**src/rtl/reg_file_bist_if.sv**
```systemverilog
// Register-file access bus between the BIST initiator (master) and the
// 2R1W register file (slave).
interface reg_file_bist_if #(
  parameter int ADDR_W = 4,
  parameter int DATA_W = 8
);
  logic [ADDR_W-1:0] ra;
  logic [ADDR_W-1:0] rb;
  logic [ADDR_W-1:0] wa;
  logic [DATA_W-1:0] wd;
  logic              we;
  logic [DATA_W-1:0] read_a;
  logic [DATA_W-1:0] read_b;

  modport master (
    output ra, rb, wa, wd, we,
    input  read_a, read_b
  );

  modport slave (
    input  ra, rb, wa, wd, we,
    output read_a, read_b
  );
endinterface

```
**src/rtl/reg_file_bist.sv**
```systemverilog
// Two-pass BIST for a 2-read/1-write register file: write pattern, read back
// on both ports (port B in reverse order), count and capture mismatches.
module reg_file_bist #(
  parameter int ADDR_W = 4,
  parameter int DATA_W = 8,
  parameter int RD_LAT = 0
) (
  input  logic              clk,
  input  logic              rst_n,
  input  logic              start,
  output logic              busy,
  output logic              done,
  output logic              pass,
  output logic [7:0]        err_count,
  output logic [ADDR_W-1:0] fail_addr,
  output logic              fail_port,
  output logic [DATA_W-1:0] fail_data,
  reg_file_bist_if.master   rf
);

  localparam int NREG = 2 ** ADDR_W;
  localparam int CW   = ADDR_W + 1;
  localparam logic [CW-1:0] WRITE_LAST = CW'(NREG - 1);
  localparam logic [CW-1:0] READ_LAST  = CW'(NREG - 1 + RD_LAT);

  typedef enum logic [1:0] {
    IDLE,
    WRITE,
    READ,
    DONE
  } state_t;

  state_t          state_q, state_d;
  logic [CW-1:0]   idx_q, idx_d;
  logic            p_q, p_d;

  logic [ADDR_W-1:0] ra_q, rb_q, wa_q;
  logic [ADDR_W-1:0] ra_dly, rb_dly;
  logic [DATA_W-1:0] wd_q;
  logic              we_q;
  logic              fail_seen;

  logic              cmp_valid;
  logic [ADDR_W-1:0] cmp_ra, cmp_rb;
  logic              mis_a, mis_b;
  logic [8:0]        err_sum;
  logic [7:0]        err_next;

  function automatic logic [DATA_W-1:0] pat(input logic inv,
                                            input logic [ADDR_W-1:0] a);
    logic [DATA_W-1:0] r;
    r = {(DATA_W / ADDR_W){a}};
    return inv ? ~r : r;
  endfunction

  assign rf.ra = ra_q;
  assign rf.rb = rb_q;
  assign rf.wa = wa_q;
  assign rf.wd = wd_q;
  assign rf.we = we_q;

  always_comb begin
    state_d = state_q;
    idx_d   = idx_q;
    p_d     = p_q;
    case (state_q)
      IDLE: begin
        if (start) begin
          state_d = WRITE;
          idx_d   = '0;
          p_d     = 1'b0;
        end
      end
      WRITE: begin
        if (idx_q == WRITE_LAST) begin
          state_d = READ;
          idx_d   = '0;
        end else begin
          idx_d = idx_q + 1'b1;
        end
      end
      READ: begin
        if (idx_q == READ_LAST) begin
          if (p_q) begin
            state_d = DONE;
          end else begin
            state_d = WRITE;
            p_d     = 1'b1;
            idx_d   = '0;
          end
        end else begin
          idx_d = idx_q + 1'b1;
        end
      end
      DONE:    state_d = IDLE;
      default: state_d = IDLE;
    endcase
  end

  // With a registered read the data lags the address by one cycle, so the
  // first READ cycle compares nothing and the delayed addresses are used.
  always_comb begin
    cmp_valid = 1'b0;
    cmp_ra    = ra_q;
    cmp_rb    = rb_q;
    if (state_q == READ) begin
      if (RD_LAT == 0) begin
        cmp_valid = 1'b1;
      end else begin
        cmp_valid = (idx_q != '0);
        cmp_ra    = ra_dly;
        cmp_rb    = rb_dly;
      end
    end
    mis_a    = cmp_valid && (rf.read_a != pat(p_q, cmp_ra));
    mis_b    = cmp_valid && (rf.read_b != pat(p_q, cmp_rb));
    err_sum  = {1'b0, err_count} + {8'd0, mis_a} + {8'd0, mis_b};
    err_next = err_sum[8] ? 8'hFF : err_sum[7:0];
  end

  always_ff @(posedge clk or negedge rst_n) begin
    if (!rst_n) begin
      state_q <= IDLE;
      idx_q   <= '0;
      p_q     <= 1'b0;
    end else begin
      state_q <= state_d;
      idx_q   <= idx_d;
      p_q     <= p_d;
    end
  end

  // Bus outputs are registered from next-state values so they line up with
  // the state they belong to.
  always_ff @(posedge clk or negedge rst_n) begin
    if (!rst_n) begin
      we_q   <= 1'b0;
      wa_q   <= '0;
      wd_q   <= '0;
      ra_q   <= '0;
      rb_q   <= '0;
      ra_dly <= '0;
      rb_dly <= '0;
    end else begin
      we_q   <= (state_d == WRITE);
      ra_dly <= ra_q;
      rb_dly <= rb_q;
      if (state_d == WRITE) begin
        wa_q <= idx_d[ADDR_W-1:0];
        wd_q <= pat(p_d, idx_d[ADDR_W-1:0]);
      end
      if (state_d == READ && !idx_d[ADDR_W]) begin
        ra_q <= idx_d[ADDR_W-1:0];
        rb_q <= ~idx_d[ADDR_W-1:0];
      end
    end
  end

  always_ff @(posedge clk or negedge rst_n) begin
    if (!rst_n) begin
      busy      <= 1'b0;
      done      <= 1'b0;
      pass      <= 1'b0;
      err_count <= '0;
      fail_addr <= '0;
      fail_port <= 1'b0;
      fail_data <= '0;
      fail_seen <= 1'b0;
    end else begin
      done <= 1'b0;
      case (state_q)
        IDLE: begin
          if (start) begin
            busy      <= 1'b1;
            pass      <= 1'b0;
            err_count <= '0;
            fail_addr <= '0;
            fail_port <= 1'b0;
            fail_data <= '0;
            fail_seen <= 1'b0;
          end
        end
        READ: begin
          err_count <= err_next;
          if (!fail_seen && (mis_a || mis_b)) begin
            fail_seen <= 1'b1;
            if (mis_a) begin
              fail_addr <= cmp_ra;
              fail_port <= 1'b0;
              fail_data <= rf.read_a;
            end else begin
              fail_addr <= cmp_rb;
              fail_port <= 1'b1;
              fail_data <= rf.read_b;
            end
          end
          if (state_d == DONE) begin
            busy <= 1'b0;
            done <= 1'b1;
            pass <= (err_next == 8'd0);
          end
        end
        default: ;
      endcase
    end
  end

endmodule

```
**src/flat_wrapper.sv**
```systemverilog
// flat-port wrapper written by rule: the top's interface ports become plain ports
module reg_file_bist_flat 
#(
  parameter int ADDR_W = 4,
  parameter int DATA_W = 8,
  parameter int RD_LAT = 0
)
  (clk, rst_n, start, busy, done, pass, err_count, fail_addr, fail_port, fail_data, rf_ra, rf_rb, rf_wa, rf_wd, rf_we, rf_read_a, rf_read_b);
  reg_file_bist_if #(.ADDR_W(ADDR_W), .DATA_W(DATA_W)) rf_i ();
  input  logic clk;
  input  logic rst_n;
  input  logic start;
  output logic busy;
  output logic done;
  output logic pass;
  output logic [7:0] err_count;
  output logic [ADDR_W-1:0] fail_addr;
  output logic fail_port;
  output logic [DATA_W-1:0] fail_data;
  output wire logic [$bits(rf_i.ra)-1:0] rf_ra;
  output wire logic [$bits(rf_i.rb)-1:0] rf_rb;
  output wire logic [$bits(rf_i.wa)-1:0] rf_wa;
  output wire logic [$bits(rf_i.wd)-1:0] rf_wd;
  output wire logic [$bits(rf_i.we)-1:0] rf_we;
  input wire logic [$bits(rf_i.read_a)-1:0] rf_read_a;
  input wire logic [$bits(rf_i.read_b)-1:0] rf_read_b;
  assign rf_ra = rf_i.ra;
  assign rf_rb = rf_i.rb;
  assign rf_wa = rf_i.wa;
  assign rf_wd = rf_i.wd;
  assign rf_we = rf_i.we;
  assign rf_i.read_a = rf_read_a;
  assign rf_i.read_b = rf_read_b;
  reg_file_bist #(.ADDR_W(ADDR_W), .DATA_W(DATA_W), .RD_LAT(RD_LAT)) u_core (.clk(clk), .rst_n(rst_n), .start(start), .busy(busy), .done(done), .pass(pass), .err_count(err_count), .fail_addr(fail_addr), .fail_port(fail_port), .fail_data(fail_data), .rf(rf_i));
endmodule
```
**config.mk**
```make
export PLATFORM = ihp-sg13g2
export DESIGN_NAME = reg_file_bist_flat
export DESIGN_NICKNAME = d
export VERILOG_FILES = /design/src/rtl/reg_file_bist_if.sv /design/src/rtl/reg_file_bist.sv /design/src/flat_wrapper.sv
export SDC_FILE = /design/constraint.sdc
export NUM_CORES = 1
export LEC_CHECK = 0
export ABC_AREA = 1
export BUFFER_PORTS_ARGS = -buffer_cell sg13g2_buf_2
export CAP_MARGIN = 10
export CORE_UTILIZATION = 40
export DETAILED_ROUTE_END_ITERATION = 10
export GPL_TIMING_DRIVEN = 0
export PLACE_DENSITY = 0.73
export RECOVER_POWER = 25
export SYNTH_ARGS = -nofsm -noshare
export SYNTH_HDL_FRONTEND = slang
export SYNTH_SLANG_ARGS = --single-unit
```
**constraint.sdc**
```tcl
create_clock -name clk -period 1.8 [get_ports clk]
set_input_delay 0.27 -clock clk [delete_from_list [all_inputs] [get_ports clk]]
set_output_delay 0.27 -clock clk [all_outputs]
set_load 0.005 [all_outputs]
```
**ihp-sg13g2_excerpts/config.mk**
```make
# Excerpt of ihp-sg13g2/config.mk
# A value set with ?= is a default, which the design's own settings replace.
export DONT_USE_CELLS += \
sg13g2_lgcp_1 \
sg13g2_sighold \
sg13g2_slgcp_1 \
sg13g2_dfrbp_2
export MIN_ROUTING_LAYER    ?= Metal2
export MAX_ROUTING_LAYER    ?= Metal5
```
**ihp-sg13g2_excerpts/tech.lef**
```lef
# Excerpt of ihp-sg13g2/lef/sg13g2_tech.lef
LAYER Metal2
  TYPE ROUTING ;
  DIRECTION VERTICAL ;
  PITCH 0.48 ;
  WIDTH 0.20 ;
END Metal2
LAYER Metal3
  TYPE ROUTING ;
  DIRECTION HORIZONTAL ;
  PITCH 0.42 ;
  WIDTH 0.20 ;
END Metal3
LAYER Metal4
  TYPE ROUTING ;
  DIRECTION VERTICAL ;
  PITCH 0.48 ;
  WIDTH 0.20 ;
END Metal4
LAYER Metal5
  TYPE ROUTING ;
  DIRECTION HORIZONTAL ;
  PITCH 0.42 ;
  WIDTH 0.20 ;
END Metal5
# Excerpt of ihp-sg13g2/lef/sg13g2_stdcell.lef
SITE CoreSite
  CLASS CORE ;
  SIZE 0.48 BY 3.78 ;
END CoreSite
```
**ihp-sg13g2_excerpts/setRC.tcl**
```tcl
# Excerpt of ihp-sg13g2/setRC.tcl
# Resistance in kohm and capacitance in pF, per um of wire. Final timing uses extracted values instead.
set_layer_rc -layer Metal2 -resistance 2.53519E-03 -capacitance 1.69121E-04
set_layer_rc -layer Metal3 -resistance 1.54329E-03 -capacitance 1.82832E-04
set_layer_rc -layer Metal4 -resistance 6.31424E-04 -capacitance 1.66454E-04
set_layer_rc -layer Metal5 -resistance 6.84051E-04 -capacitance 8.57431E-05
set_wire_rc -signal -resistance 2.07259E-03 -capacitance 1.73072E-04
set_wire_rc -clock -resistance 2.48603E-03 -capacitance 1.44812E-04
```
**ihp-sg13g2_excerpts/cells.lib**
```liberty
/* Parts of the Liberty data used for synthesis and timing (excerpt, values as in the source). It
   holds, for a selection of cell families, the type with the most instances after synthesis (run
   1). It also covers part of the worst setup path after layout (run 1). Delay tables are given for
   some arcs of that path, cut to the rows and columns near its slews and loads. Of an arc's
   conditions, only those that set its delay on the path are kept. The other tables are samples, cut
   to their first index points. Other cells, attributes and tables are omitted. */
/* ihp-sg13g2/lib/sg13g2_stdcell_typ_1p20V_25C.lib */
library (sg13g2_stdcell_typ_1p20V_25C) {
  delay_model : table_lookup;
  capacitive_load_unit (1,pf);
  leakage_power_unit : "1pW";
  time_unit : "1ns";
  voltage_unit : "1V";
  input_threshold_pct_fall : 50;
  input_threshold_pct_rise : 50;
  nom_temperature : 25;
  nom_voltage : 1.2;
  output_threshold_pct_fall : 50;
  output_threshold_pct_rise : 50;
  slew_lower_threshold_pct_fall : 20;
  slew_lower_threshold_pct_rise : 20;
  slew_upper_threshold_pct_fall : 80;
  slew_upper_threshold_pct_rise : 80;
  operating_conditions (sg13g2_stdcell_typ_1p20V_25C) {
    process : 1;
    temperature : 25;
    voltage : 1.2;
  }
  lu_table_template (TIMING_DELAY_7x7ds1) {
    variable_1 : input_net_transition;
    variable_2 : total_output_net_capacitance;
  }
  power_lut_template (passive_POWER_7x1ds1) {
    variable_1 : input_transition_time;
  }
  cell (sg13g2_a21oi_2) {
    area : 14.5152;
    pin (Y) {
      direction : "output";
      function : "!((A1*A2)+B1)";
      timing () {
        related_pin : "A1";
        timing_sense : negative_unate;
        timing_type : combinational;
        cell_fall (TIMING_DELAY_7x7ds1) {
          index_1 ("0.0186, 0.0966");
          index_2 ("0.001, 0.0468");
          values ( \
            "0.0360945, 0.133629", \
            "0.0637239, 0.17566" \
          );
        }
      }
    }
    pin (A1) {
      direction : "input";
      capacitance : 0.00581304;
    }
    pin (A2) {
      direction : "input";
      capacitance : 0.00608028;
    }
    pin (B1) {
      direction : "input";
      capacitance : 0.00564011;
    }
  }
  cell (sg13g2_buf_4) {
    area : 14.5152;
    pin (X) {
      direction : "output";
      function : "A";
      timing () {
        related_pin : "A";
        timing_sense : positive_unate;
        timing_type : combinational;
        cell_fall (TIMING_DELAY_7x7ds1) {
          index_1 ("0.0186, 0.0966, 0.174");
          index_2 ("0.001, 0.0936, 0.156");
          values ( \
            "0.0624446, 0.126646, 0.162059", \
            "0.0998451, 0.165055, 0.200625", \
            "0.124525, 0.191821, 0.227359" \
          );
        }
      }
    }
    pin (A) {
      direction : "input";
      capacitance : 0.00370215;
    }
  }
  cell (sg13g2_dfrbpq_1) {
    area : 48.9888;
    cell_leakage_power : 510.516;
    pin (Q) {
      direction : "output";
      function : "IQ";
    }
    pin (CLK) {
      direction : "input";
      capacitance : 0.00276968;
      internal_power () {
        rise_power (passive_POWER_7x1ds1) {
          index_1 ("0.0186, 0.0966");
          values ( \
            "0.0110468, 0.0106605" \
          );
        }
      }
    }
    pin (D) {
      direction : "input";
      capacitance : 0.00141962;
    }
    pin (RESET_B) {
      direction : "input";
      capacitance : 0.00508666;
    }
    ff (IQ,IQN) {
      clear : "RESET_B'";
      clocked_on : "CLK";
      next_state : "D";
    }
  }
  cell (sg13g2_dfrbpq_2) {
    area : 50.8032;
    pin (Q) {
      direction : "output";
      function : "IQ";
      timing () {
        related_pin : "CLK";
        timing_sense : non_unate;
        timing_type : rising_edge;
        cell_fall (TIMING_DELAY_7x7ds1) {
          index_1 ("0.0186, 0.0966");
          index_2 ("0.001, 0.0468, 0.078");
          values ( \
            "0.166796, 0.229169, 0.264228", \
            "0.204373, 0.266674, 0.301771" \
          );
        }
      }
    }
    pin (CLK) {
      direction : "input";
      capacitance : 0.00277906;
    }
    pin (D) {
      direction : "input";
      capacitance : 0.00142328;
    }
    pin (RESET_B) {
      direction : "input";
      capacitance : 0.00513072;
    }
    ff (IQ,IQN) {
      clear : "RESET_B'";
      clocked_on : "CLK";
      next_state : "D";
    }
  }
  cell (sg13g2_inv_1) {
    area : 5.4432;
    cell_leakage_power : 63.0032;
    pin (Y) {
      direction : "output";
      function : "!(A)";
    }
    pin (A) {
      direction : "input";
      capacitance : 0.00286745;
    }
  }
  cell (sg13g2_nand2_1) {
    area : 7.2576;
    cell_leakage_power : 81.2456;
    pin (Y) {
      direction : "output";
      function : "!(A*B)";
    }
    pin (A) {
      direction : "input";
      capacitance : 0.00288593;
    }
    pin (B) {
      direction : "input";
      capacitance : 0.00297812;
    }
  }
  cell (sg13g2_nand2_2) {
    area : 10.8864;
    pin (Y) {
      direction : "output";
      function : "!(A*B)";
      timing () {
        related_pin : "A";
        timing_sense : negative_unate;
        timing_type : combinational;
        cell_rise (TIMING_DELAY_7x7ds1) {
          index_1 ("0.0186, 0.0966");
          index_2 ("0.001, 0.0468");
          values ( \
            "0.0204448, 0.0866931", \
            "0.0389719, 0.129352" \
          );
        }
      }
    }
    pin (A) {
      direction : "input";
      capacitance : 0.00559162;
    }
    pin (B) {
      direction : "input";
      capacitance : 0.00571313;
    }
  }
  cell (sg13g2_nor2_1) {
    area : 7.2576;
    cell_leakage_power : 82.9235;
    pin (Y) {
      direction : "output";
      function : "!(A+B)";
    }
    pin (A) {
      direction : "input";
      capacitance : 0.00304068;
    }
    pin (B) {
      direction : "input";
      capacitance : 0.00291906;
    }
  }
  cell (sg13g2_nor3_2) {
    area : 16.3296;
    pin (Y) {
      direction : "output";
      function : "!(A+B+C)";
      timing () {
        related_pin : "C";
        timing_sense : negative_unate;
        timing_type : combinational;
        cell_rise (TIMING_DELAY_7x7ds1) {
          index_1 ("0.0186, 0.0966");
          index_2 ("0.001, 0.0468");
          values ( \
            "0.0462979, 0.253526", \
            "0.0695274, 0.282839" \
          );
        }
      }
    }
    pin (A) {
      direction : "input";
      capacitance : 0.00575969;
    }
    pin (B) {
      direction : "input";
      capacitance : 0.0057518;
    }
    pin (C) {
      direction : "input";
      capacitance : 0.00557185;
    }
  }
  cell (sg13g2_o21ai_1) {
    area : 9.072;
    cell_leakage_power : 126.64;
    pin (Y) {
      direction : "output";
      function : "!((A1+A2)*B1)";
      timing () {
        related_pin : "B1";
        timing_sense : negative_unate;
        timing_type : combinational;
        when : "(!A1 * A2)";
        cell_fall (TIMING_DELAY_7x7ds1) {
          index_1 ("0.0186, 0.0966");
          index_2 ("0.001, 0.0234");
          values ( \
            "0.0305325, 0.125421", \
            "0.0513187, 0.164905" \
          );
        }
      }
    }
    pin (A1) {
      direction : "input";
      capacitance : 0.00337155;
    }
    pin (A2) {
      direction : "input";
      capacitance : 0.0033406;
    }
    pin (B1) {
      direction : "input";
      capacitance : 0.00320963;
    }
  }
}
```
Word-level counts from Yosys, hierarchy flattened

Index checks and enable logic that the tools add are counted.

Add/sub/neg operators: 3
$mul: 0
Divide/modulo/power cells: 0
Order comparisons: 0
Equal/unequal tests: 12
Shifts and indexed selects: 0
Muxes and demuxes: 40
Bitwise logic cells: 4
Reductions and logical operators: 13

Operators with widths:

| cell                  | count |
|---|---|
| $mux W8               | 7 |
| $pmux W8 S2           | 2 |
| $not A8 Y8            | 3 |
| $mux W5               | 4 |
| $ne A8 B8 Y1          | 2 |
| $pmux W5 S3           | 1 |
| $mux W1               | 12 |
| $mux W4               | 3 |
| $pmux W1 S2           | 5 |
| $add A8 B1 Y9         | 1 |
| $add A9 B1 Y9         | 1 |
| $eq A2 B2 Y1 const B  | 4 |
| $logic_not A8 Y1      | 1 |
| $mux W2               | 4 |
| $pmux W2 S4           | 1 |
| $pmux W4 S2           | 1 |
| $ne A2 B2 Y1 const B  | 3 |
| $reduce_and A3 Y1     | 2 |
| $add A5 B1 Y5 const B | 1 |
| $eq A5 B4 Y1 const B  | 1 |
| $eq A2 B1 Y1 const B  | 2 |
| $logic_and A1 B1 Y1   | 4 |
| $not A4 Y4            | 1 |
| $logic_not A1 Y1      | 2 |
| other kinds (4)       | 4 |

Bits in registers: 54
Bits in latches: 0
Memory bits (writable): 0
Bits in read-only memories: 0
Input bits: 19
Word-level logic and storage cells: 88
Memories kept: 0

Logic depth before layout (Yosys ltp)

Gate-level depths: netlist (run 1).

Depth after elaboration: 10
Mapped depth: 19

Worst setup path before layout (run 1)

OpenSTA, ideal clock, no wires.

Path type: reg2reg
From: register u_core.p_q
To: register u_core.err_count[0]
Data arrival time: 1.359 ns
Data required time: 1.683 ns
Path slack: 0.324 ns
Cell stages (with the launch flop): 15
Buffers on the path: 1
Period minus slack after synthesis: 1.476 ns
Cell sequence: dfrbpq_1 buf_8 xnor2_1 o21ai_1 nand2_1 nor2_1 nor2_2 a21oi_2 nor3_2 nand3_1 nor2_2 nand3_1 nand2_1 nand2_1 nand2_1

Longest elaborated chain between the ends: 7
Elaborated cells on any way between the ends: 10
Those cells by class: 2 x add/sub; 2 x eq/ne; 4 x mux; 2 x reduce/logical

Ends and longest elaborated chain:

| element                | RTL line             | text |
|---|---|---|
| start, declared        | reg_file_bist.sv:35  | `logic p_q, p_d;` |
| start signal, assigned | reg_file_bist.sv:129 | `p_q <= p_d;` |
| $mux W8                | reg_file_bist.sv:53  | `return inv ? ~r : r;` |
| $ne A8 B8 Y1           | reg_file_bist.sv:115 | `mis_a = cmp_valid && (rf.read_a != pat(p_q, cmp_ra));` |
| $logic_and A1 B1 Y1    | reg_file_bist.sv:115 |  |
| $add A8 B1 Y9          | reg_file_bist.sv:117 | `err_sum = {1'b0, err_count} + {8'd0, mis_a} + {8'd0, mis_b};` |
| $add A9 B1 Y9 (*)      | reg_file_bist.sv:117 |  |
| $mux W8 (*)            | reg_file_bist.sv:118 | `err_next = err_sum[8] ? 8'hFF : err_sum[7:0];` |
| $pmux W8 S2 (*)        | reg_file_bist.sv:171 | `case (state_q)` |
| end signal, assigned   | reg_file_bist.sv:184 | `err_count <= err_next;` |
| end, declared          | reg_file_bist.sv:14  | `output logic [7:0] err_count,` |

Every way passes the cells marked *; elsewhere a longest branch is shown, timed or not.
A chain may end at the register's enable or synchronous reset.

Worst setup path after layout (run 1)

From: register u_core.p_q
To: register u_core.err_count[4]

Same word-level chain as after synthesis.

Cells and area after synthesis (run 1), for the excerpt's cell types

Instances and area:

| library cell     | count | area of all instances (um^2) |
|---|---|---|
| nand2_1          | 86    | 624.2 |
| dfrbpq_1         | 50    | 2,449.4 |
| inv_1            | 44    | 239.5 |
| nor2_1           | 35    | 254.0 |
| o21ai_1          | 28    | 254.0 |
| nand2_2          | 3     | 32.7 |
| nor3_2           | 2     | 32.7 |
| a21oi_2          | 1     | 14.5 |
| other types (17) | 87    | 915.6 |
| all cells        | 336   | 4,816.6 |

Cell delays on the worst setup path of the routed design (run 1)

Loads are pin plus wire capacitance. Wire resistance can move a delay away from a plain table lookup.

Path type: reg2reg
Clock arrival at the launching flip-flop: 0.2311 ns

Arc by arc:

| library cell | timing arc | edges        | input wire delay (ns) | input slew (ns) | load (pF) | cell delay (ns) |
|---|---|---|---|---|---|---|
| dfrbpq_2     | CLK -> Q   | rise -> fall | 0.0000                | 0.0495          | 0.0248    | 0.2139 |
| buf_16       | A -> X     | fall -> fall | 0.0003                | 0.0505          | 0.0509    | 0.0872 |
| xnor2_1      | A -> Y     | fall -> fall | 0.0002                | 0.0259          | 0.0100    | 0.1132 |
| nand2_1      | B -> Y     | fall -> rise | 0.0001                | 0.0757          | 0.0050    | 0.0591 |
| o21ai_1      | B1 -> Y    | rise -> fall | 0.0001                | 0.0437          | 0.0050    | 0.0553 |
| nand3_1      | B -> Y     | fall -> rise | 0.0000                | 0.0577          | 0.0090    | 0.0688 |
| nor2_2       | A -> Y     | rise -> fall | 0.0001                | 0.0592          | 0.0145    | 0.0581 |
| nor2_2       | A -> Y     | fall -> rise | 0.0003                | 0.0398          | 0.0175    | 0.0964 |
| a21oi_2      | A1 -> Y    | rise -> fall | 0.0002                | 0.0940          | 0.0133    | 0.0928 |
| nor3_2       | C -> Y     | fall -> rise | 0.0002                | 0.0665          | 0.0112    | 0.1077 |
| nand3_1      | A -> Y     | rise -> fall | 0.0001                | 0.1081          | 0.0103    | 0.1343 |
| nor2_2       | A -> Y     | fall -> rise | 0.0001                | 0.1153          | 0.0111    | 0.1002 |
| nand3_1      | A -> Y     | rise -> fall | 0.0002                | 0.0694          | 0.0133    | 0.1393 |
| buf_4        | A -> X     | fall -> fall | 0.0002                | 0.1334          | 0.0242    | 0.1280 |
| nand2_2      | A -> Y     | fall -> rise | 0.0002                | 0.0359          | 0.0075    | 0.0346 |
| nand2_2      | A -> Y     | rise -> fall | 0.0001                | 0.0316          | 0.0053    | 0.0409 |
| nand2_1      | A -> Y     | fall -> rise | 0.0000                | 0.0371          | 0.0035    | 0.0354 |

Data arrival time: 1.7988 ns
Data required time: 1.9148 ns
Path slack: 0.1160 ns

==> flow_summary.toml, run 1 <==
[floorplan]
placeableCoreArea_um2 = 11600
dieArea_um2 = 20900
initial_util = 0.416
floorplan.rows = 28
fp.dieW_um = 145
boundaryPins = 64
well_tap_count = 0
die_height_um = 145

[timing]
final-setup-viol-count = 0
drv_fanout = 0
fin_skew_ns = 0.00716
maxSlewViolCount = 0
layout_setup_ws_ns = 0.116
total_count_of_hold_check_failures_in_the_final_report = 0
clock.fmax_mhz = 594
max_slew_margin = 0.876
final_min_period_over_clock_period = 0.936
max_slew.worst_pin.slew_ns = 0.311
finalCriticalPeriod_ns = 1.68

[routing]
routed-via-count = 2533
ant_nets = 0
drt_iter0_markers = 128
number_of_vias_per_cell_after_detailed_routing = 5.64
first_pass_iters = 4
detail_route.wl_per_cell_um = 22.8
drt-total-wl_mm = 10.2
drt_drc_violations_left = 0

[global_route]
antenna_found_initial = 0
gr-total-overflow = 0
grt_use_total = 0.0678
global_route_wire_length_before_repair_mm = 16.3
grt_start_max_net_pins = 9
vias_in_the_first_global_route = 2577

[synthesis]
flip_flop_and_latch_count_after_synthesis = 50
postSynthCellCount = 336
ys_types = 25
ys_warn_count = 1
synth_area_per_cell_um2 = 14.3
post_synth_instance_area_um2 = 4820
seq_area_frac_synth = 0.509
synth_fp_nets = 355
synthFlopType = "sg13g2_dfrbpq_1"

[worst_setup_path]
r2r_slack_ns = 0.12
critical_path.cell_chain = "buf_16, xnor2_1, nand2_1, o21ai_1, nand3_1, nor2_2, nor2_2, a21oi_2, nor3_2, nand3_1, nor2_2, nand3_1, buf_4, nand2_2, nand2_2, nand2_1"
reg2reg_to = "u_core.err_count[4]"
critPathLaunchType = "flip-flop"
timing_worst_setup_path_type = "flip-flop to flip-flop"
critical-path-top-delay-family = "simple AND/OR/NAND/NOR gates"
cp_num_buf_inv = 2
cp_max_fo = 8
rr_worst_depth = 16
crit_slowest_cell = "sg13g2_dfrbpq_2"
critPathRequiredTime_ns = 1.91
timing.critical_path.slowest_cell_delay_ns = 0.21
cp-end-kind = "flip-flop"
crit_arrival_ns = 1.80
crit-reg2reg-launch = "u_core.p_q"

[clock_network]
clk_transition_reported_paths_ns = 0.05
tritoncts.num_buffers = 9
tritoncts_clock_tree = "done"
htree_levels = 3
cts.path.max_buffers = 2
cts.sinks = 50
root_buffer = "sg13g2_buf_4"
holdBufCountCts = 0
clock_latency_ns = 0.24

[power_and_ir_drop]
power.share.clock = 0.132
swShare = 0.276
power.combinational.fraction = 0.289
switching_power_uw = 941
p_per_area_nw_per_um2 = 579
p_int_uw = 2470
leak_uw = 0.378
power.share.sequential = 0.579
vdd_ir_drop_max_v = 0.00623

[hold_path]
min_path_type = "input pin to flip-flop"
worst_hold_startpoint = "rf_read_b[1]"
hold-path-cell-count = 3
whs_endpoint = "u_core.fail_data[1]"

[cells_and_area]
num_antenna_cells = 0
syn2layout_area_growth_pct = 22.4
fin_nets = 464
postLayoutCellArea_um2 = 5900
layout-drive-gt1-share = 0.227

[run_status]
status = "completed"

[place]
place_ws_ns = -0.337
dpl-instance-area_um2 = 5510
placement.io_buffers = 63
gp_congestion = 0.520
dp.final_hpwl_mm = 7.89

[job]
cap_viol_max_count = 0
==> placed cells by master (no fill, tap or decap), types with 11 or more instances in the layout <==
cell type        instances
sg13g2_a21oi_1          11
sg13g2_a22oi_1          17
sg13g2_buf_1            45
sg13g2_buf_2            63
sg13g2_buf_4            11
sg13g2_dfrbpq_1         49
sg13g2_inv_1            49
sg13g2_nand2_1          79
sg13g2_nor2_1           28
sg13g2_o21ai_1          28
==> state kept, by name, indices dropped and copies added (netlist names) <==
signal / count
u_core.err_count: 8
u_core.fail_data: 8
u_core.idx_q: 5
u_core.fail_addr: 4
u_core.rf.ra: 4
u_core.rf.rb: 4
u_core.rf.wa: 4
u_core.rf.wd: 4
u_core.state_q: 2
u_core.busy: 1
u_core.done: 1
u_core.fail_port: 1
u_core.fail_seen: 1
u_core.p_q: 1
u_core.pass: 1
u_core.rf.we: 1
==> cell usage after synthesis, types with 3 or more instances <==
cell type,n,share of area
sg13g2_a21o_1,5,0.013
sg13g2_a21oi_1,11,0.021
sg13g2_a22oi_1,17,0.038
sg13g2_buf_1,9,0.014
sg13g2_buf_2,3,0.0057
sg13g2_dfrbpq_1,50,0.51
sg13g2_inv_1,44,0.050
sg13g2_nand2_1,86,0.13
sg13g2_nand2_2,3,0.0068
sg13g2_nand3_1,10,0.019
sg13g2_nor2_1,35,0.053
sg13g2_nor2_2,3,0.0068
sg13g2_nor2b_1,5,0.0094
sg13g2_nor3_1,4,0.0075
sg13g2_o21ai_1,28,0.053
sg13g2_xnor2_1,10,0.030
==> routing by layer <==
layer | routed length (um) | vias up | track usage
Metal1 | - | 1333 | -
Metal2 | 5300 | 1132 | 0.168
Metal3 | 4660 | 64 | 0.110
Metal4 | 241 | 4 | 0
Metal5 | 13 | - | 0
==> power groups by stage <==
stage,registers (uW),clock network [uW],logic [uW]
after global routing,2000,518,1110
after floorplan,1980,0,556
final,1980,451,987
after detailed placement,1990,0,942
after global placement,1990,0,890
after CTS,1970,469,958
==> how the worst max path moves through the flow <==
stage | start | depth (start not counted) | end | slack, ns
after floorplan | u_core.p_q | 14 | u_core.err_count[0] | 0.32
after global placement | rf_read_b[4] | 16 | u_core.err_count[5] | 0.07
after detailed placement | u_core.p_q | 16 | u_core.fail_addr[1] | -0.34
after CTS | u_core.p_q | 15 | u_core.pass | 0.004
after global routing | u_core.idx_q[0] | 12 | u_core.rf.wd[5] | -0.01
final | u_core.p_q | 16 | u_core.err_count[4] | 0.12
==> per-stage QoR <==
| stage | setup TNS [ns] | utilization | hold slack, ns | instances | power, uW |
|---|---|---|---|---|---|
| 6_report | 0 | 0.509 | 0.265 | 449 | 3410 |
| 5_1_grt | -0.0200 | 0.509 | 0.250 | 449 | 3630 |
| 4_1_cts | 0 | 0.496 | 0.250 | 437 | 3400 |
| 3_5_place_dp | -4.67 | 0.476 | 0.282 | 416 | 2940 |
| 3_3_place_gp | 0 | 0.465 | 0.277 | 399 | 2880 |
| 2_1_floorplan | 0 | - | 0.272 | 336 | 2530 |
==> what timing repair did <==
action                     in CTS  in global routing
setup buffers                   6                 13
setup endpoints to repair      24                 35
pin swaps                       3                 14
resized for setup               7                 21
==> cell type report <==
| type | count | area [um^2] |
|---|---|---|
| Buffer | 12 | 94.3 |
| Clock buffer | 9 | 131 |
| Clock inverter | 6 | 32.7 |
| Fill cell | 707 | 5680 |
| Inverter | 45 | 252 |
| Multi-Input combinational cell | 228 | 2060 |
| Sequential cell | 50 | 2450 |
| Timing Repair Buffer | 99 | 878 |
==> worst min-delay path: stages <==
cell and delay [ns]:
sg13g2_buf_2 0.07, sg13g2_a22oi_1 0.07, sg13g2_o21ai_1 0.06
==> kinds of logic (layout without fill, tap and decap cells) <==
group	count (synthesis)	count (layout)	share of synthesized area
compound gates	62	62	0.128
xor+xnor	12	12	0.0362
buf+inv	58	171	0.0761
flops	50	50	0.509
simple gates	154	154	0.251
Power figures use the tool's default switching activity.
==> run 2: changes to the inputs <==
MAX_ROUTING_LAYER = Metal4   (was default)
==> run 2 against run 1 <==
  * Final cell count is 0.22% higher
  * Clock skew shrank 0.00062 ns
  * Critical path depth stayed put
  * Utilization about the same
  * Routed wire length down 0.23%
  * Flip-flop and latch count did not move
  * Cell area is essentially flat
  * Sequential power barely moved
  * Die area stayed put
==> flow_summary.toml, run 2 (synthesis results as in run 1) <==
[clock_network]
cts.path.max_buffers = 2
tritoncts_clock_tree = "done"
htree_levels = 3
clock_latency_ns = 0.24
tritoncts.num_buffers = 9
clk_transition_reported_paths_ns = 0.05
cts.sinks = 50
root_buffer = "sg13g2_buf_4"

[floorplan]
well_tap_count = 0
dieArea_um2 = 20900
floorplan.rows = 28
fp.dieW_um = 145
initial_util = 0.416
die_height_um = 145
boundaryPins = 64
placeableCoreArea_um2 = 11600

[cells_and_area]
layout.cells.most_common = "sg13g2_nand2_1"
seq_area_um2 = 2450
multi_input_comb_area_um2 = 2050
mostFrequentLayoutCells = "sg13g2_nand2_1, sg13g2_buf_2, sg13g2_inv_1, sg13g2_dfrbpq_1, sg13g2_buf_1"
post-route-util = 0.509
largestRegisters = "u_core.err_count: 8 flops, u_core.fail_data: 8 flops, u_core.idx_q: 5 flops"
fin_nets = 465
layout-drive-gt1-share = 0.224
final.fill_count = 706
syn2layout_area_growth_pct = 22.5
num_antenna_cells = 0

[power_and_ir_drop]
p_per_area_nw_per_um2 = 579
vdd_ir_drop_max_v = 0.00619
leak_uw = 0.378

[routing]
drt_drc_violations_left = 0
ant_nets = 0
first_pass_iters = 4
drt_iter0_markers = 120
number_of_vias_per_cell_after_detailed_routing = 5.61
detail_route.wl_per_cell_um = 22.6
drt-total-wl_mm = 10.2
routed-via-count = 2524

[worst_setup_path]
cp_num_buf_inv = 2
worstSetupPathDepth = 16
timing.critical_path.slowest_cell_delay_ns = 0.21
critPathRequiredTime_ns = 1.93
crit_slowest_cell = "sg13g2_dfrbpq_2"
critPathLaunchType = "flip-flop"
cp_max_fo = 8
timing_worst_setup_path_type = "flip-flop to flip-flop"
critical-path-top-delay-family = "simple AND/OR/NAND/NOR gates"
rr_worst_depth = 16
worst_path_most_repeated_cell = "sg13g2_nand2_1"
critical_path.cell_chain = "buf_16, xnor2_1, nand2_1, o21ai_1, nand3_1, nor2_2, nor2_2, a21oi_2, nor3_2, nand3_1, nor2_2, nand3_1, buf_4, nand2_1, nand2_1, nand2_1"
crit_arrival_ns = 1.82
cp-end-kind = "flip-flop"

[global_route]
vias_in_the_first_global_route = 2592
gr-total-overflow = 0
grt_use_total = 0.0943
grt_start_max_net_pins = 9
global_route_wire_length_before_repair_mm = 16.3
antenna_found_initial = 0

[timing]
maxSlewViolCount = 0
final_min_period_over_clock_period = 0.944
drv_fanout = 0
clock.fmax_mhz = 589
layout_setup_ws_ns = 0.101
fin_skew_ns = 0.00654
max_slew_margin = 0.871
setup-tns-final_ns = 0
finalCriticalPeriod_ns = 1.70
max_slew.worst_pin.slew_ns = 0.323
total_count_of_hold_check_failures_in_the_final_report = 0
final-setup-viol-count = 0

[place]
gp_congestion = 0.646
dp.final_hpwl_mm = 7.89
place_ws_ns = -0.337
placement.io_buffers = 63

[hold_path]
min_path_type = "input pin to flip-flop"
hold-path-cell-count = 3

[run_status]
status = "completed"

[job]
cap_viol_max_count = 0
[run 2: cell types whose count changed in the layout (fill, tap and decap cells not counted)]
cell            change
sg13g2_nand2_1      +1
sg13g2_nor2_1       +1
sg13g2_nor2_2       -1
sg13g2_nand2_2      -1
sg13g2_buf_2        +1
[run 2: final cells by class]
type                    count  area share
flip-flops and latches     50       0.415
plain buffers              12      0.0160
clock buffers               9      0.0221
inverters                  45      0.0427
clock inverters             6     0.00554
multi-input cells         228       0.348
repair buffers            100       0.150
[run 2: worst reg2reg max path, stage delays in order (launching register included)]
cell             delay (ns)
sg13g2_dfrbpq_2        0.21
sg13g2_buf_16          0.09
sg13g2_xnor2_1         0.11
sg13g2_nand2_1         0.06
sg13g2_o21ai_1         0.06
sg13g2_nand3_1         0.07
sg13g2_nor2_2          0.06
sg13g2_nor2_2          0.10
sg13g2_a21oi_2         0.10
sg13g2_nor3_2          0.11
sg13g2_nand3_1         0.14
sg13g2_nor2_2          0.10
sg13g2_nand3_1         0.14
sg13g2_buf_4           0.13
sg13g2_nand2_1         0.04
sg13g2_nand2_1         0.05
sg13g2_nand2_1         0.03
[run 2: final timing paths]
path	start	to	slack [ns]
min reg2reg	u_core.fail_data[7]	u_core.fail_data[7]	0.29
max	u_core.p_q	u_core.err_count[1]	0.10
min in group asynchronous	rst_n	u_core.err_count[7]	0.50
max in group asynchronous	rst_n	u_core.rf.rb[3]	0.92
min	rf_read_b[1]	u_core.fail_data[1]	0.26
max reg2reg	u_core.p_q	u_core.err_count[1]	0.10
[run 2: layer usage]
metal | wire, um | vias to the layer above | share of wire | GRT usage
Metal5 | 0 | - | 0 | -
Metal1 | - | 1332 | - | -
Metal4 | 262 | 0 | 0.026 | 0
Metal3 | 4660 | 64 | 0.46 | 0.111
Metal2 | 5270 | 1128 | 0.52 | 0.167
[run 2: where the power goes]
part	internal [uW]	switching (uW)
logic	420	569
clock network	195	259
registers	1860	116
[run 2: metrics by stage]
step,cells,cell area [um^2],hold WS [ns],power [uW]
detailed placement,416,5510,0.282,2940
global placement,399,5390,0.277,2880
finish,450,5900,0.265,3420
floorplan,336,4820,0.272,2530
global route,450,5900,0.250,3630
CTS,437,5740,0.250,3400
[run 2: timing repair]
item / 4_1_cts / 5_1_grt
endpoints found under the setup margin: 24 / 35
hold buffers: 0 / 0
setup buffers: 6 / 14
endpoints found under the hold margin: 0 / 0
pin swaps: 3 / 14
gates resized for setup: 7 / 19
==> run 3: changes to the inputs <==
CTS_BUF_LIST = sg13g2_buf_8   (was default)
==> run 3 against run 2 <==
  * Die area stayed put
  * Sequential power is essentially flat
  * Cell area is 1.0% higher
  * Flip-flop and latch count is the same
  * Register-to-register slack better by 0.05 ns
  * Maximum frequency rose by 2.8%
  * Routed wire length is 0.29% higher
  * Count of clock-buffer cells in the layout unchanged
  * Setup slack better by 0.047 ns
  * Total power rose by 6.3%
  * Sequential share of layout area fell by 0.42 points
  * Largest cell class unchanged
==> flow_summary.toml, run 3 (synthesis results as in run 1) <==
[run_status]
status = "completed"

[timing]
total_count_of_hold_check_failures_in_the_final_report = 0
max_slew_margin = 0.872
final-setup-viol-count = 0
max_slew.worst_pin.slew_ns = 0.322
fin_skew_ns = 0.00314
drv_fanout = 0
final_min_period_over_clock_period = 0.918
clock.fmax_mhz = 605
finalCriticalPeriod_ns = 1.65
maxSlewViolCount = 0

[cells_and_area]
layout-drive-gt1-share = 0.209
post_layout_nonfiller_instances = 449
largestRegisters = "u_core.err_count: 8 flops, u_core.fail_data: 8 flops, u_core.idx_q: 5 flops"
mostFrequentLayoutCells = "sg13g2_nand2_1, sg13g2_buf_2, sg13g2_buf_1"
fin_nets = 464
syn2layout_area_growth_pct = 23.7
final.fill_count = 701
layout.cells.most_common = "sg13g2_nand2_1"
post-route-util = 0.515
postLayoutCellArea_um2 = 5960
num_antenna_cells = 0

[global_route]
grt_use_total = 0.0945
grt_start_max_net_pins = 9
global_route_wire_length_before_repair_mm = 16.3
global_route.usage.metal2 = 0.165
gr-total-overflow = 0
metal3_usage = 0.112
busiest_layer = "Metal2"
vias_in_the_first_global_route = 2590
antenna_found_initial = 0
metal4_usage = 0

[power_and_ir_drop]
p_per_area_nw_per_um2 = 609
leak_uw = 0.377
vdd_ir_drop_max_v = 0.00505
total_power_uw = 3630

[routing]
first_pass_iters = 4
drt_drc_violations_left = 0
routed-via-count = 2508
drt_iter0_markers = 122
drt-total-wl_mm = 10.2
detail_route.wl_per_cell_um = 22.8
ant_nets = 0
number_of_vias_per_cell_after_detailed_routing = 5.59

[clock_network]
cts.path.max_buffers = 2
clock_latency_ns = 0.18
tritoncts_clock_tree = "done"
tritoncts.num_buffers = 9
cts.sinks = 50
htree_levels = 3
root_buffer = "sg13g2_buf_8"
clk_transition_reported_paths_ns = 0.03

[floorplan]
floorplan.rows = 28
dieArea_um2 = 20900
placeableCoreArea_um2 = 11600
well_tap_count = 0
boundaryPins = 64
fp.dieW_um = 145
initial_util = 0.416
die_height_um = 145

[worst_setup_path]
crit_slowest_cell = "sg13g2_dfrbpq_2"
crit_arrival_ns = 1.71
cp_max_fo = 8
critical-path-top-delay-family = "simple AND/OR/NAND/NOR gates"
critical_path.cell_chain = "buf_16, xnor2_1, nand2_1, o21ai_1, nand3_1, nor2_2, nor2_2, a21oi_2, nor3_2, nand3_1, nor2_2, nand3_1, buf_4, nand2_1, nand2_1, nand2_1"
timing.critical_path.slowest_cell_delay_ns = 0.20
cp-end-kind = "flip-flop"
critPathRequiredTime_ns = 1.86
critPathLaunchType = "flip-flop"
timing_worst_setup_path_type = "flip-flop to flip-flop"
worst_path_most_repeated_cell = "sg13g2_nand2_1"
cp_num_buf_inv = 2

[hold_path]
min_path_type = "flip-flop to flip-flop"

[place]
gp_congestion = 0.646
placedCellCount = 416
dp.final_hpwl_mm = 7.89
placement.io_buffers = 63
dpl-instance-area_um2 = 5510

[job]
cap_viol_max_count = 0
==> run 3: cell count changes in the layout (fill, tap and decap cells not counted) <==
cell / change
sg13g2_buf_8: +9
sg13g2_nand2_1: +1
sg13g2_buf_2: -6
sg13g2_buf_1: +5
sg13g2_nand2_2: -1
sg13g2_buf_4: -9
==> run 3: metrics by stage <==
step	hold WS, ns	TNS [ns]	worst slack, ns
after CTS	0.291	0	0.00239
after detailed placement	0.282	-4.67	-0.337
final	0.288	0	0.148
after global placement	0.277	0	0.0663
after global routing	0.299	-0.00716	-0.00424
after floorplan	0.272	0	0.324
==> run 3: cell type report <==
type	instances	area, um^2	area share
flip-flops and latches	50	2450	0.411
multi-input cells	228	2050	0.344
repair buffers	99	869	0.146
inverters	45	252	0.0423
clock buffers	9	212	0.0356
plain buffers	12	94.3	0.0158
clock inverters	6	32.7	0.00548
==> run 3: timing repair <==
item	CTS	global route
resized for setup	7	18
setup buffers	5	14
pin swaps	3	17
setup endpoints to repair	23	35
endpoints found under the hold margin	0	0
hold buffers	0	0
cloned	0	0
==> run 3: metal layers <==
metal | vias to the layer above | wire [um]
Metal2 | 1130 | 5310
Metal4 | 0 | 199
Metal1 | 1333 | -
Metal3 | 45 | 4710
Metal5 | - | 0
==> run 3: final timing paths <==
path | slack, ns | to | startpoint | cells after the start
min reg2reg | 0.29 | u_core.fail_addr[2] | u_core.fail_addr[2] | 2
min | 0.29 | u_core.fail_addr[2] | u_core.fail_addr[2] | 2
max in group asynchronous | 0.87 | u_core.p_q | rst_n | 4
min in group asynchronous | 0.56 | u_core.err_count[7] | rst_n | 3
max reg2reg | 0.15 | u_core.err_count[1] | u_core.p_q | 16
max | 0.15 | u_core.err_count[1] | u_core.p_q | 16
==> run 3: power breakdown <==
group	switching, uW	internal (uW)
sequential	117	1870
combinational	567	415
clock	288	378
total	971	2660
==> run 3: worst register-to-register path: cells and delay by family, from the launching register on <==
family / cells / stage delay [ns]
AOI/OAI and AO/OA: 2 / 0.15
xor gates and xnor gates: 1 / 0.11
buffers and inverters: 2 / 0.21
DFF: 1 / 0.20
and+or+nand+nor: 11 / 0.86
